[src/rtl/cdf_accumulate_stream_if.sv]
// Beat bus for the CDF running-sum stage: histogram bins in, cumulative values out.
// The stage is the slave; the histogram readout and the downstream LUT stage form the master side.
interface cdf_accumulate_stream_if #(
    parameter int IN_W   = 20,
    parameter int ACC_W  = 20,
    parameter int ADDR_W = 16
);
    logic              in_valid;
    logic [IN_W-1:0]   in_count;
    logic [ADDR_W-1:0] in_addr;
    logic              in_last;

    logic              out_valid;
    logic [ACC_W-1:0]  out_cdf;
    logic [ADDR_W-1:0] out_addr;
    logic              out_last;

    modport master (
        output in_valid, in_count, in_addr, in_last,
        input  out_valid, out_cdf, out_addr, out_last
    );

    modport slave (
        input  in_valid, in_count, in_addr, in_last,
        output out_valid, out_cdf, out_addr, out_last
    );
endinterface

[src/rtl/cdf_accumulate_stream.sv]
// Running-sum (CDF) of histogram bins with cdf_min / frame total tracking; CDF_ACCUM_SATURATE_EN selects saturating sums.
// Latency: 1 cycle from accepted beat to out_*.
// Backpressure: none; every valid beat is accepted, gaps hold state, frame_abort drops the same-cycle beat.
module cdf_accumulate_stream #(
    parameter int IN_W     = 20,
    parameter int ACC_W    = 20,
    parameter int ADDR_W   = 16,
    parameter int NUM_BINS = 256
) (
    input  logic                   clock,
    input  logic                   reset,
    cdf_accumulate_stream_if.slave bus,
    input  logic                   frame_abort,
    output logic [ACC_W-1:0]       cdf_min,
    output logic                   cdf_min_valid,
    output logic [ACC_W-1:0]       cdf_total,
    output logic                   frame_done,
    output logic                   bin_error,
    output logic                   overflow
);

    // One code beyond NUM_BINS is needed so the over-length count can saturate there.
    localparam int CNT_W = $clog2(NUM_BINS + 2);
    localparam logic [CNT_W-1:0] NB      = CNT_W'(NUM_BINS);
    localparam logic [CNT_W-1:0] NB_OVER = CNT_W'(NUM_BINS + 1);

    typedef enum logic {
        S_IDLE,
        S_ACCUM
    } state_t;

    state_t state, state_next;

    logic [ACC_W-1:0] acc;
    logic [CNT_W-1:0] bin_cnt;

    logic             first_beat;
    logic [ACC_W-1:0] base;
    logic [ACC_W:0]   sum;
    logic             carry;
    logic [ACC_W-1:0] sum_result;
    logic [CNT_W-1:0] cnt_next;
    logic             beat_err;
    logic             berr_next;
    logic             ovf_next;
    logic [ACC_W-1:0] min_base;
    logic             min_capture;

    always_ff @(posedge clock) begin
        if (reset) begin
            state <= S_IDLE;
        end else begin
            state <= state_next;
        end
    end

    always_comb begin
        state_next = state;
        first_beat = (state == S_IDLE);
        base       = first_beat ? '0 : acc;
        sum        = {1'b0, base} + (ACC_W + 1)'(bus.in_count);
        carry      = sum[ACC_W];
`ifdef CDF_ACCUM_SATURATE_EN
        sum_result = carry ? {ACC_W{1'b1}} : sum[ACC_W-1:0];
`else
        sum_result = sum[ACC_W-1:0];
`endif
        if (first_beat) begin
            cnt_next = CNT_W'(1);
        end else if (bin_cnt >= NB_OVER) begin
            cnt_next = NB_OVER;
        end else begin
            cnt_next = bin_cnt + 1'b1;
        end
        beat_err = bus.in_last ? (cnt_next != NB) : (cnt_next > NB);

        // Per-frame sticky state restarts on the first beat, before this beat's update.
        berr_next   = (first_beat ? 1'b0 : bin_error) | beat_err;
        ovf_next    = (first_beat ? 1'b0 : overflow) | carry;
        min_base    = first_beat ? '0 : cdf_min;
        min_capture = (min_base == '0) && (sum_result != '0);

        if (frame_abort) begin
            state_next = S_IDLE;
        end else if (bus.in_valid) begin
            state_next = bus.in_last ? S_IDLE : S_ACCUM;
        end
    end

    always_ff @(posedge clock) begin
        if (reset) begin
            acc           <= '0;
            bin_cnt       <= '0;
            bus.out_valid <= 1'b0;
            bus.out_cdf   <= '0;
            bus.out_addr  <= '0;
            bus.out_last  <= 1'b0;
            cdf_min       <= '0;
            cdf_min_valid <= 1'b0;
            cdf_total     <= '0;
            frame_done    <= 1'b0;
            bin_error     <= 1'b0;
            overflow      <= 1'b0;
        end else begin
            bus.out_valid <= 1'b0;
            bus.out_last  <= 1'b0;
            frame_done    <= 1'b0;
            cdf_min_valid <= 1'b0;
            if (frame_abort) begin
                acc     <= '0;
                bin_cnt <= '0;
            end else if (bus.in_valid) begin
                acc           <= sum_result;
                bin_cnt       <= cnt_next;
                bus.out_valid <= 1'b1;
                bus.out_cdf   <= sum_result;
                bus.out_addr  <= bus.in_addr;
                bus.out_last  <= bus.in_last;
                bin_error     <= berr_next;
                overflow      <= ovf_next;
                cdf_min       <= min_capture ? sum_result : min_base;
                cdf_min_valid <= min_capture;
                if (bus.in_last) begin
                    frame_done <= 1'b1;
                    cdf_total  <= sum_result;
                end
            end
        end
    end

endmodule
[src/flat_wrapper.sv]
// flat-port wrapper written by rule: the top's interface ports become plain ports
module cdf_accumulate_stream_flat 
#(
    parameter int IN_W     = 20,
    parameter int ACC_W    = 20,
    parameter int ADDR_W   = 16,
    parameter int NUM_BINS = 256
)
  (clock, reset, frame_abort, cdf_min, cdf_min_valid, cdf_total, frame_done, bin_error, overflow, bus_in_valid, bus_in_count, bus_in_addr, bus_in_last, bus_out_valid, bus_out_cdf, bus_out_addr, bus_out_last);
  cdf_accumulate_stream_if #(.IN_W(IN_W), .ACC_W(ACC_W), .ADDR_W(ADDR_W)) bus_i ();
  input  logic clock;
  input  logic reset;
  input  logic frame_abort;
  output logic [ACC_W-1:0] cdf_min;
  output logic cdf_min_valid;
  output logic [ACC_W-1:0] cdf_total;
  output logic frame_done;
  output logic bin_error;
  output logic overflow;
  input wire logic [$bits(bus_i.in_valid)-1:0] bus_in_valid;
  input wire logic [$bits(bus_i.in_count)-1:0] bus_in_count;
  input wire logic [$bits(bus_i.in_addr)-1:0] bus_in_addr;
  input wire logic [$bits(bus_i.in_last)-1:0] bus_in_last;
  output wire logic [$bits(bus_i.out_valid)-1:0] bus_out_valid;
  output wire logic [$bits(bus_i.out_cdf)-1:0] bus_out_cdf;
  output wire logic [$bits(bus_i.out_addr)-1:0] bus_out_addr;
  output wire logic [$bits(bus_i.out_last)-1:0] bus_out_last;
  assign bus_i.in_valid = bus_in_valid;
  assign bus_i.in_count = bus_in_count;
  assign bus_i.in_addr = bus_in_addr;
  assign bus_i.in_last = bus_in_last;
  assign bus_out_valid = bus_i.out_valid;
  assign bus_out_cdf = bus_i.out_cdf;
  assign bus_out_addr = bus_i.out_addr;
  assign bus_out_last = bus_i.out_last;
  cdf_accumulate_stream #(.IN_W(IN_W), .ACC_W(ACC_W), .ADDR_W(ADDR_W), .NUM_BINS(NUM_BINS)) u_core (.clock(clock), .reset(reset), .bus(bus_i), .frame_abort(frame_abort), .cdf_min(cdf_min), .cdf_min_valid(cdf_min_valid), .cdf_total(cdf_total), .frame_done(frame_done), .bin_error(bin_error), .overflow(overflow));
endmodule
[config.mk]
export PLATFORM = ihp-sg13g2
export DESIGN_NAME = cdf_accumulate_stream_flat
export DESIGN_NICKNAME = d
export VERILOG_FILES = /design/src/rtl/cdf_accumulate_stream_if.sv /design/src/rtl/cdf_accumulate_stream.sv /design/src/flat_wrapper.sv
export SDC_FILE = /design/constraint.sdc
export NUM_CORES = 1
export LEC_CHECK = 0
export BUFFER_PORTS_ARGS = -buffer_cell sg13g2_buf_2
export CORE_MARGIN = 35
export CORE_UTILIZATION = 50
export DETAILED_ROUTE_END_ITERATION = 7
export GPL_TIMING_DRIVEN = 0
export PLACE_DENSITY = 0.7
export RECOVER_POWER = 50
export SYNTH_ARGS = -nofsm -noshare
export SYNTH_HDL_FRONTEND = slang
export SYNTH_SLANG_ARGS = --single-unit
[constraint.sdc]
create_clock -name clock -period 2.5 [get_ports clock]
set_input_delay 0 -clock clock [delete_from_list [all_inputs] [get_ports clock]]
set_output_delay 0 -clock clock [all_outputs]
set_load 0.1 [all_outputs]
* Word-level counts from Yosys, hierarchy flattened
Cells that the tools add are included.
** Word-level totals
- Bits in registers :: 112
- Input bits :: 41
- Output and inout bits :: 82
- Word-level logic and storage cells :: 40
** Cells by class
- Add/subtract/negate cells :: 2
- Order comparisons :: 2
- Equal/unequal tests :: 1
- Mux-type cells :: 11
- Bitwise gates (word level) :: 4
- Reductions and logical operators :: 7
** Operator list (count)
- $mux W20 :: 3
- $add A20 B20 Y21 :: 1
- $logic_not A20 Y1 :: 1
- $reduce_bool A20 Y1 :: 1
- $mux W9 :: 2
- $add A9 B1 Y9 const B :: 1
- $ge A9 B9 Y1 const B :: 1
- $gt A9 B9 Y1 const B :: 1
- $ne A9 B9 Y1 const B :: 1
- $mux W1 :: 6
- $reduce_and A3 Y1 :: 1
- $reduce_or A3 Y1 :: 1
- $not A1 Y1 :: 2
- $or A1 B1 Y1 :: 2
- $reduce_and A2 Y1 :: 1
- $reduce_or A2 Y1 :: 1
- $logic_and A1 B1 Y1 :: 1

* Logic depth before layout (Yosys ltp)
Gate-level depths: netlist of run 1.
- Word-level depth :: 6
- Depth in mapped cells :: 14

* Worst setup path after synthesis of run 1
Ideal clock, no wire load.
- Path type :: register to register
- From :: reg u_core.acc[9]
- To :: reg u_core.cdf_min_valid
- Setup time :: 128 ps
- Data arrival time :: 1678 ps
- Required time :: 2372 ps
- Slack :: 693 ps
- Cell stages (with the launch flop) :: 15
- Path buffers :: 3
- Clock period less this slack :: 1807 ps
- Path through :: dfrbpq_1 -> buf_8 -> xor2_1 -> nand4_1 -> nand3_1 -> buf_8 -> and3_1 -> a221oi_1 -> buf_4 -> o21ai_1 -> a21o_1 -> o21ai_1 -> xnor2_1 -> nor2b_2 -> a21oi_2
** Between the ends
- Word-level cells in the longest chain between the ends :: 4
** RTL lines
- start: declaration :: RTL line cdf_accumulate_stream.sv:34 : logic [ACC_W-1:0] acc;
- start signal: assignment :: RTL line cdf_accumulate_stream.sv:113 : acc <= sum_result;
- $mux W20 :: RTL line cdf_accumulate_stream.sv:60 : base = first_beat ? '0 : acc;
- $add A20 B20 Y21 :: RTL line cdf_accumulate_stream.sv:61 : sum = {1'b0, base} + (ACC_W + 1)'(bus.in_count);
- $reduce_bool A20 Y1 :: RTL line cdf_accumulate_stream.sv:81 : min_capture = (min_base == '0) && (sum_result != '0);
- $logic_and A1 B1 Y1 :: RTL line cdf_accumulate_stream.sv:81
- end signal: assignment :: RTL line cdf_accumulate_stream.sv:122 : cdf_min_valid <= min_capture;
- end: declaration :: RTL line cdf_accumulate_stream.sv:15 : output logic cdf_min_valid,
Every way passes these cells.
A chain may end at the register's enable or synchronous reset.

* Worst setup path after layout of run 1
- From :: reg u_core.acc[11]
- To :: reg u_core.cdf_min_valid
The elaborated chain is that of the path after synthesis.

==> summary.md, run 1 <==
| Metric | Value |
|---|---|
| CTS tree | done |
| Antenna violations before repair | 0 |
| Net Switching | 988 uW |
| Setup violations, final | 0 |
| Largest net degree at the start of global routing | 17 |
| GR Util Metal3 | 0.127 |
| GR Util Metal4 | 0.00293 |
| GRT overflow | 0 |
| Leakage | approximately 580 nW |
| Switching Fraction | 0.214 |
| Io pins | 123 |
| Yosys warns | 1 |
| Arr. time, crit path | 2.54 ns |
| Initial Util | 0.514 |
| Die W | 225 um |
| Clock tree buffer depth | 2 |
| Post-route minimum period | 2.37 ns |
| Hold_sp | bus_in_count[9] |
| Logic gate share of total power | 0.139 |
| Die height | 225 um |
| VDD IR-drop max | 0.0140 V |
| Part of the power in registers | 0.546 |
| Cell-internal power | about 3.6 mW |
| H-tree levels | 4 |
| Clock Skews | 0.00811 ns |
| Final Power | roughly 4.6 mW |
| Metal2 Resource Use GR | 0.199 |
| Flops & latches, synth | about 110 |
| Post-synthesis cell count | 825 |
| Worst EP required | between 2 and 3 ns |
| Max cap viols | 0 |
| Via Count | between 6000 and 7000 |
| IO Port Bufs | 110 |
| Clock power frac | 0.315 |
| GR peak layer | Metal2 |
| Fmax | 423 MHz |
| Status | complete, but fails checks |
| Clock sinks | 111 |
| Worst Path Max Fanout | 8 |
| Synth cell types | 36 |
| Share of layout cells above drive strength 1 | 0.0819 |
| R2R cell count | 16 |
| Commonest cells after routing, fill and taps aside | buf_1, nand2_1, dfrbpq_1, tiehi, nor2_1 |
| Dpl cells | 1094 |
| CP Launch Type | flip-flop |
| Num rows | 40 |
| Vias in the first global route | 6347 |
| DRC | 0 |
| Crit Reg-Reg Endpoint | u_core.cdf_min_valid$_SDFF_PP0_ |
| Mapped Avg Cell Area | 14.6 um2 |
| Synthesized cell area | about 12000 um2 |
| Hold depth | 3 |
| PwrDens | 302 nW/um2 |
| Slew @ Worst Pin | 0.470 ns |
| Final hold vios | 0 |
| Number of vias per cell | between 5 and 6 |
| CORE AREA | 23400 um2 |
| Worst-Skew Late Latency | 0.30 ns |
| GRT Util Overall | 0.0804 |
| Slew HR | 0.812 |
| Nets | 1190 |
| Post-detailed-route wirelength per cell | 27.6 um |
| Hold Path Class | input pin to flip-flop |
| WHS Endpoint | u_core.cdf_total[9]$_SDFFE_PP0P_ |
| Commonest non-fill, non-tap cell in the layout | buf_1 |
| Synth Flop Type | dfrbpq_1 |
| Inserted Clock Buffers | 17 |
| CTS clock-pin slew for the worst setup and hold paths | 0.03 ns |
| Tap cells | 0 |
| Worst setup path startpoint | u_core.acc[11]$_SDFFE_PP0P_ |
| Final Cycle Share | 0.946 |
| Die ar. | 50700 um2 |
| Ant diodes | 0 |
| Synthesis-to-finish area growth | 26.8% |
| Post-Layout Cell Count | 1148 |
| Sequential share of the synthesized area | 0.451 |
| TritonRoute pass-1 iters | 4 |
| Routed Antenna Nets | 0 |
| Routed WL | 31700 um |
| Failing checks | max-fanout violations |
| Clock root buffer | buf_8 |
| Fin. max-slew vios | 0 |
| Worst flop-to-flop path startpoint | u_core.acc[11]$_SDFFE_PP0P_ |
| Endpoint class of the critical path | flip-flop |
| First-pass GRT wire length | 46200 um |
| Max-fanout violation count | 1 |
| Worst setup path class | flip-flop to flip-flop |
| FF-to-FF setup slack | 0.13 ns |
| DR iter-0 viols | 354 |
| Placer Congestion | between 0.5 and 0.6 |
| Post-DP HPWL | approximately 26000 um |
| Fill count | between 1000 and 1500 |
[power groups by stage]
stage          clock (mW)  sequential (mW)  combinational (mW)
6_report             1.45             2.52               0.642
5_1_grt              1.54             2.52               0.692
4_1_cts              1.48             2.52               0.650
3_5_place_dp            0             2.54               0.627
3_3_place_gp            0             2.54               0.602
2_1_floorplan           0             2.74               0.246
[worst max-delay path: stages, from the launching register on]
cell      delay, ns
dfrbpq_1       0.19
buf_8          0.07
buf_1          0.15
nand2_2        0.08
a221oi_1       0.16
buf_2          0.13
and3_1         0.13
a221oi_1       0.08
buf_4          0.11
buf_2          0.12
o21ai_1        0.21
buf_1          0.12
nand2_1        0.06
xnor2_1        0.19
nand4_1        0.19
nor4_2         0.14
a21oi_2        0.09
[Yosys cell counts (5+ instances only)]
library cell  instances  area (um2)
dfrbpq_1            111        5440
nand2_1             111         806
nor2_1              106         769
o21ai_1              76         689
a21oi_1              74         671
buf_1                48         348
xnor2_1              31         450
nand3_1              25         227
a22oi_1              23         250
nor2b_1              22         200
inv_1                21         114
nand2b_1             19         172
and2_1               17         154
nor3_1               16         145
or2_1                16         145
nand4_1              14         152
a21o_1               13         165
nor4_1               13         142
xor2_1               13         189
buf_8                10         236
buf_4                 8         116
and3_1                7        88.9
buf_2                 7        63.5
a221oi_1              5        72.6
[timing repair]
item	in CTS	in global routing
hold buffers	20	0
pin swaps	4	9
setup buffers	4	12
gates resized for setup	5	4
endpoints found under the hold margin	21	0
endpoints found under the setup margin	13	17
[metrics by stage]
step	utilization	hold slack [ns]	cell area, um2	setup WS [ns]	setup TNS, ns
finish	0.652	0.0398	15300	0.134	0
global route	0.652	0.0168	15300	-0.0453	-0.0453
CTS	0.654	0.0123	15300	-0.0203	-0.0203
detailed placement	0.606	0.178	14200	-0.248	-0.898
global placement	0.591	0.170	13900	0.193	0
floorplan	-	0.106	12900	0.693	0
[kinds of logic (layout without fill, tap and decap cells)]
group | Yosys count | in the layout | synth area share
other | 1 | 111 | 0.000602
buffers and inverters | 96 | 309 | 0.0741
xor gates and xnor gates | 44 | 44 | 0.0530
muxes | 4 | 4 | 0.00617
AOI/OAI and AO/OA | 194 | 194 | 0.157
DFF | 111 | 111 | 0.451
and+or+nand+nor | 375 | 375 | 0.258
[flip-flops by register name, indices dropped and copies added (netlist names)]
| register | count |
|---|---|
| u_core.cdf_total | 20 |
| u_core.bin_error | 1 |
| u_core.cdf_min | 20 |
| u_core.bus.out_cdf | 20 |
| u_core.bus.out_addr | 16 |
| u_core.bus.out_valid | 1 |
| u_core.frame_done | 1 |
| u_core.bin_cnt | 9 |
| u_core.overflow | 1 |
| u_core.state | 1 |
| u_core.acc | 20 |
| u_core.cdf_min_valid | 1 |
[layout make-up]
cell class,instances,area (um2),share of cell area
clock buffers,17,749,0.0490
clock inverters,1,5.44,0.000356
plain buffers,73,764,0.0500
flip-flops and latches,111,5440,0.356
multi-input cells,617,5730,0.375
tie cells,111,806,0.0527
repair buffers,195,1670,0.109
inverters,23,127,0.00831
[how the worst max path moves through the flow]
stage	slack (ns)	to
floorplan	0.69	u_core.cdf_min_valid$_SDFF_PP0_
global placement	0.19	u_core.cdf_min_valid$_SDFF_PP0_
detailed placement	-0.25	u_core.cdf_min_valid$_SDFF_PP0_
CTS	-0.02	u_core.cdf_min_valid$_SDFF_PP0_
global route	-0.05	u_core.cdf_min_valid$_SDFF_PP0_
finish	0.13	u_core.cdf_min_valid$_SDFF_PP0_
[per-layer routing]
| layer | up-vias | routed length (um) | share of wire |
|---|---|---|---|
| Metal3 | 165 | 13800 | 0.43 |
| Metal4 | 0 | 1590 | 0.050 |
| Metal2 | 2911 | 16300 | 0.52 |
| Metal1 | 3397 | - | - |
| Metal5 | - | 0 | 0 |
(Power assumes the default switching activity.)
==> inputs of run 2 (changes only) <==
Settings changed: CTS_CLUSTER_SIZE from default to 4, PLACE_DENSITY 0.7 to 0.73, SETUP_SLACK_MARGIN from default to 0.1.
Clock period 2.5 ns to 1.94 ns, I/O delays scaled along.
==> summary.md, run 2 (synthesis gave the netlist of run 1 again) <==
| Metric | Value |
|---|---|
| Status | complete, but fails checks |
| Failing checks | max-fanout violations, negative setup slack |
| CTS tree | done |
| Ant diodes | 0 |
| Dpl cells | 1094 |
| Arr. time, crit path | 2.43 ns |
| Fmax | 445 MHz |
| Post-detailed-route wirelength per cell | 28.1 um |
| Hold depth | 5 |
| Part of the power in registers | 0.535 |
| Routed Antenna Nets | 0 |
| Worst flop-to-flop path startpoint | u_core.acc[9]$_SDFFE_PP0P_ |
| Unrepaired setup endpoints after global routing | true |
| Routed WL | roughly 35000 um |
| Io pins | ~120 |
| Clock Skews | 0.0227 ns |
| Setup ws final | -0.305 ns |
| Largest net degree at the start of global routing | 17 |
| Cell-internal power | 4.74 mW |
| IO Port Bufs | 110 |
| Crit Reg-Reg Endpoint | u_core.cdf_min_valid$_SDFF_PP0_ |
| Antenna violations before repair | 0 |
| Leakage | 535 nW |
| DP Area | 14200 um2 |
| Logic gate share of total power | 0.153 |
| Clock sinks | 111 |
| Synthesis-to-finish area growth | 37.5% |
| Clock tree buffer depth | 2 |
| R2R cell count | 16 |
| Num rows | 40 |
| Worst EP required | around 2.1 ns |
| Fill count | 1166 |
| Nets | 1275 |
| GRT overflow | 0 |
| Slew HR | 0.804 |
| FF-to-FF setup slack | -0.31 ns |
| Number of vias per cell | 5.85 |
| Worst Path Max Fanout | 4 |
| First-pass GRT wire length | 49300 um |
| Max-fanout violation count | 1 |
| Die height | 225 um |
| Worst setup path class | flip-flop to flip-flop |
| Post-Layout Cell Count | 1233 |
| GRT Util Overall | 0.0856 |
| Final Cycle Share | 1.16 |
| CTS clock-pin slew for the worst setup and hold paths | 0.03 ns |
| Final hold vios | 0 |
| Post-DP HPWL | 25400 um |
| Hold Path Class | input pin to flip-flop |
| Clock root buffer | buf_8 |
| WL Metal2 | 18100 um |
| Hold_sp | frame_abort |
| Setup violations, final | 40 |
| Vias in the first global route | 6578 |
| Max cap viols | 0 |
| DR iter-0 viols | approximately 530 |
| Fin. max-slew vios | 0 |
| Net Switching | 1.33 mW |
| Die ar. | between 50000 and 60000 um2 |
| Setup TNS | -5.78 ns |
| Tap cells | 0 |
| Die W | 225 um |
| Initial Util | 0.514 |
| Commonest non-fill, non-tap cell in the layout | buf_1 |
| Switching Fraction | 0.219 |
| Routed wl Metal4 | roughly 2100 um |
| CORE AREA | 23400 um2 |
| WHS Endpoint | u_core.cdf_min[17]$_SDFFE_PP0P_ |
| PwrDens | 367 nW/um2 |
| Slew @ Worst Pin | 0.492 ns |
| DR WL Metal3 | between 10000 and 15000 um |
| H-tree levels | 4 |
| Inserted Clock Buffers | 17 |
| TritonRoute pass-1 iters | 5 |
| Final instance area | about 17000 um2 |
| CP Launch Type | flip-flop |
| Share of layout cells above drive strength 1 | 0.157 |
| Via Count | 7209 |
| Post-route minimum period | 2.25 ns |
| VDD IR-drop max | between 0.008 and 0.009 V |
| Worst-Skew Late Latency | 0.31 ns |
| Endpoint class of the critical path | flip-flop |
| Commonest cells after routing, fill and taps aside | buf_1, tiehi, dfrbpq_1 |
| Placer Congestion | 0.537 |
| Clock power frac | 0.312 |
| DRC | 0 |
| Final Power | 6.08 mW |
## run 2: repair_timing
item | in CTS | in global routing
pin swaps | 48 | 29
resized for setup | 72 | 41
endpoints found under the setup margin | 87 | 51
setup buffers | 76 | 24
endpoints found under the hold margin | 22 | 1
hold buffers | 20 | 1
## run 2: area by class of cell
cell class,count,area [um2],share of cell area
Multi-Input combinational cell,617,5920,0.357
Sequential cell,111,5440,0.328
Timing Repair Buffer,280,2690,0.163
Buffer,73,829,0.0500
Tie cell,111,806,0.0486
Clock buffer,17,749,0.0452
Inverter,23,129,0.00777
Clock inverter,1,5.44,0.000328
## run 2: routing by layer
metal / track usage / share of wire
Metal5: 0 / 0.0017
Metal4: 0.000920 / 0.062
Metal3: 0.129 / 0.41
Metal2: 0.222 / 0.52
## run 2: worst max-delay path by stage
stage | start | endpoint | slack, ns | cells past startpoint
after floorplan | u_core.acc[9]$_SDFFE_PP0P_ | u_core.cdf_min_valid$_SDFF_PP0_ | 0.13 | 14
after global placement | u_core.acc[2]$_SDFFE_PP0P_ | u_core.cdf_min_valid$_SDFF_PP0_ | -0.35 | 13
after detailed placement | u_core.state$_SDFFE_PP0P_ | u_core.cdf_min_valid$_SDFF_PP0_ | -0.77 | 14
after CTS | u_core.acc[9]$_SDFFE_PP0P_ | u_core.acc[18]$_SDFFE_PP0P_ | -0.16 | 18
after global routing | u_core.acc[13]$_SDFFE_PP0P_ | u_core.cdf_min[19]$_SDFFE_PP0P_ | -0.38 | 16
final | u_core.acc[9]$_SDFFE_PP0P_ | u_core.cdf_min_valid$_SDFF_PP0_ | -0.31 | 16
## run 2: worst max-delay path, stage by stage (launching register included)
cell and delay, ns:
dfrbpq_1 0.18, buf_8 0.08, buf_16 0.07, xor2_1 0.09, nand4_1 0.04, nand3_1 0.10
buf_8 0.11, and3_1 0.08, a221oi_1 0.21, buf_4 0.17, buf_16 0.08, buf_1 0.10
buf_8 0.09, xnor2_1 0.20, nand4_1 0.25, nor4_2 0.19, a21oi_2 0.10
## run 2: per-stage QoR
step                      setup WS [ns]  hold WS [ns]  utilization
after floorplan                   0.133         0.106            -
after global placement           -0.347         0.170        0.591
after detailed placement         -0.772         0.175        0.606
after CTS                        -0.156       0.00995        0.695
after global routing             -0.385        0.0330        0.707
final                            -0.305        0.0382        0.707
## run 2: power by group through the flow
| stage | clock network (mW) | logic, mW | registers (mW) |
|---|---|---|---|
| after detailed placement | 0 | 0.804 | 3.28 |
| final | 1.90 | 0.928 | 3.25 |
| after floorplan | 0 | 0.317 | 3.53 |
| after global placement | 0 | 0.773 | 3.27 |
| after global routing | 2.01 | 0.991 | 3.25 |
| after CTS | 1.92 | 0.902 | 3.25 |
==> inputs of run 3 (changes only) <==
Settings changed: CTS_CLUSTER_DIAMETER from default to 100, HOLD_SLACK_MARGIN from default to 0.15.
==> summary.md, run 3 (synthesis gave the netlist of run 1 again) <==
| Metric | Value |
|---|---|
| Final Cycle Share | 1.12 |
| Post-detailed-route wirelength per cell | 27.9 um |
| GR Util Metal4 | 0.000920 |
| Switching Fraction | 0.220 |
| Initial Util | 0.514 |
| Routed wl Metal4 | 2020 um |
| First-pass GRT wire length | 49900 um |
| Part of the power in registers | 0.533 |
| Status | complete, but fails checks |
| Routed Antenna Nets | 0 |
| Inserted Clock Buffers | 17 |
| Unrepaired setup endpoints after global routing | true |
| Setup violations, final | 38 |
| Fin. max-slew vios | 0 |
| Tap cells | 0 |
| Worst Path Max Fanout | 4 |
| Hold Path Class | input pin to flip-flop |
| Synthesis-to-finish area growth | 39.0% |
| WHS | 0.149 ns |
| Worst-Skew Late Latency | 0.31 ns |
| Worst setup path class | flip-flop to flip-flop |
| GR peak layer | Metal2 |
| Number of vias per cell | between 5 and 6 |
| Clock power frac | 0.312 |
| Routed WL | 34800 um |
| Share of layout cells above drive strength 1 | 0.145 |
| Area of the multi-input gates | 5930 um2 |
| DP Area | 14200 um2 |
| Failing checks | max-fanout violations, negative setup slack |
| Num rows | 40 |
| R2R cell count | 17 |
| PwrDens | about 360 nW/um2 |
| Slew @ Worst Pin | 0.477 ns |
| Leakage | 529 nW |
| Final core utilization | 0.715 |
| GRT overflow | 0 |
| DR WL Metal3 | 14500 um |
| Max-fanout violation count | 1 |
| Crit path to | u_core.cdf_min_valid$_SDFF_PP0_ |
| Die ar. | 50700 um2 |
| H-tree levels | 4 |
| CTS tree | done |
| Antenna violations before repair | 0 |
| Worst setup path startpoint | u_core.acc[9]$_SDFFE_PP0P_ |
| VDD IR-drop max | 0.00758 V |
| DRC | 0 |
| Arr. time, crit path | between 2 and 2.5 ns |
| Crit Reg-Reg Endpoint | u_core.cdf_min_valid$_SDFF_PP0_ |
| Commonest cells after routing, fill and taps aside | buf_1, tiehi, dfrbpq_1 |
| Post-route minimum period | ~2.2 ns |
| Post-DP HPWL | approximately 25000 um |
| Clock Skews | 0.0256 ns |
| IO Port Bufs | 110 |
| Die height | 225 um |
| Final instance area | 16800 um2 |
| Fill count | 1147 |
| Clock root buffer | buf_8 |
| Slew HR | 0.810 |
| GRT Util Overall | 0.0865 |
| Nets | ~1300 |
| CORE AREA | 23400 um2 |
| Cell-internal power | 4.75 mW |
| Commonest non-fill, non-tap cell in the layout | buf_1 |
| Clock tree buffer depth | 2 |
| WL Metal2 | about 18000 um |
| Register area | 5440 um2 |
| Ant diodes | 0 |
| Fmax | approximately 460 MHz |
| Max cap viols | 0 |
| CP Launch Type | flip-flop |
| Metal2 Resource Use GR | 0.224 |
| Io pins | around 120 |
| Worst EP required | ~2.1 ns |
| Final Power | 6.09 mW |
| Setup ws final | -0.229 ns |
| Vias in the first global route | 6670 |
| Final hold vios | 0 |
| Endpoint class of the critical path | flip-flop |
| Worst flop-to-flop path startpoint | u_core.acc[9]$_SDFFE_PP0P_ |
| Placer Congestion | 0.537 |
| CTS clock-pin slew for the worst setup and hold paths | approximately 0.030 ns |
| Net Switching | 1.34 mW |
| FF-to-FF setup slack | -0.23 ns |
| GR Util Metal3 | 0.131 |
| Largest net degree at the start of global routing | 17 |
| DR iter-0 viols | 496 |
| Clock sinks | around 110 |
| Die W | 225 um |
| TritonRoute pass-1 iters | 5 |
| Via Count | 7241 |
| Logic gate share of total power | 0.154 |
[run 3: what timing repair did]
item                                    in CTS  in global routing
endpoints found under the setup margin      87                 52
hold endpoints to repair                    55                  1
hold buffers                                33                  1
resized for setup                           72                 47
cloned                                       0                  0
setup buffers                               76                 22
pin swaps                                   48                 29
[run 3: metal layers]
metal	up-vias	share of wire
Metal1	3586	-
Metal2	3322	0.52
Metal3	331	0.42
Metal4	2	0.058
Metal5	-	0.00012
[run 3: final cells by class]
class / instances / area share
buffer: 73 / 0.0495
tie: 111 / 0.0481
inverter: 23 / 0.00769
clock buffer: 17 / 0.0447
multi-input combinational: 617 / 0.354
sequential: 111 / 0.325
timing repair buffer: 291 / 0.171
clock inverter: 1 / 0.000325
[run 3: stage by stage]
step	setup TNS (ns)	instances	setup WS, ns
detailed placement	-28.26	1094	-0.772
global placement	-2.57	1045	-0.347
floorplan	0	935	0.133
finish	-5.01	1244	-0.229
CTS	-1.55	1221	-0.156
global route	-9.33	1244	-0.369
[run 3: worst min-delay path by stage]
stage / start / to / slack, ns / depth (start not counted)
final: bus_in_count[12] / u_core.bus.out_cdf[13]$_SDFFE_PP0P_ / 0.15 / 6
after CTS: bus_in_count[12] / u_core.bus.out_cdf[13]$_SDFFE_PP0P_ / 0.15 / 6
after global placement: bus_in_addr[13] / u_core.bus.out_addr[13]$_SDFFE_PP0P_ / 0.17 / 3
after detailed placement: bus_in_addr[1] / u_core.bus.out_addr[1]$_SDFFE_PP0P_ / 0.18 / 3
after floorplan: bus_in_addr[0] / u_core.bus.out_addr[0]$_SDFFE_PP0P_ / 0.11 / 2
after global routing: bus_in_count[12] / u_core.bus.out_cdf[13]$_SDFFE_PP0P_ / 0.15 / 6
[run 3: power by group through the flow]
stage | Sequential, mW | Clock (mW) | Combinational [mW]
3_3_place_gp | 3.27 | 0 | 0.773
4_1_cts | 3.25 | 1.92 | 0.917
5_1_grt | 3.25 | 2.01 | 1.00
2_1_floorplan | 3.53 | 0 | 0.317
3_5_place_dp | 3.28 | 0 | 0.804
6_report | 3.25 | 1.90 | 0.941
[run 3: critical path, cell delays in order, from the launching register on]
cell and delay, ns:
dfrbpq_1 0.18, buf_8 0.08, buf_16 0.07, xor2_1 0.09, nand4_1 0.05, nand3_1 0.11
buf_8 0.11, and3_1 0.08, a221oi_1 0.19, buf_4 0.17, buf_1 0.09, buf_8 0.08
a21o_1 0.07, nand4_1 0.17, nor2_2 0.14, nand4_1 0.15, nor4_2 0.16, a21oi_2 0.09
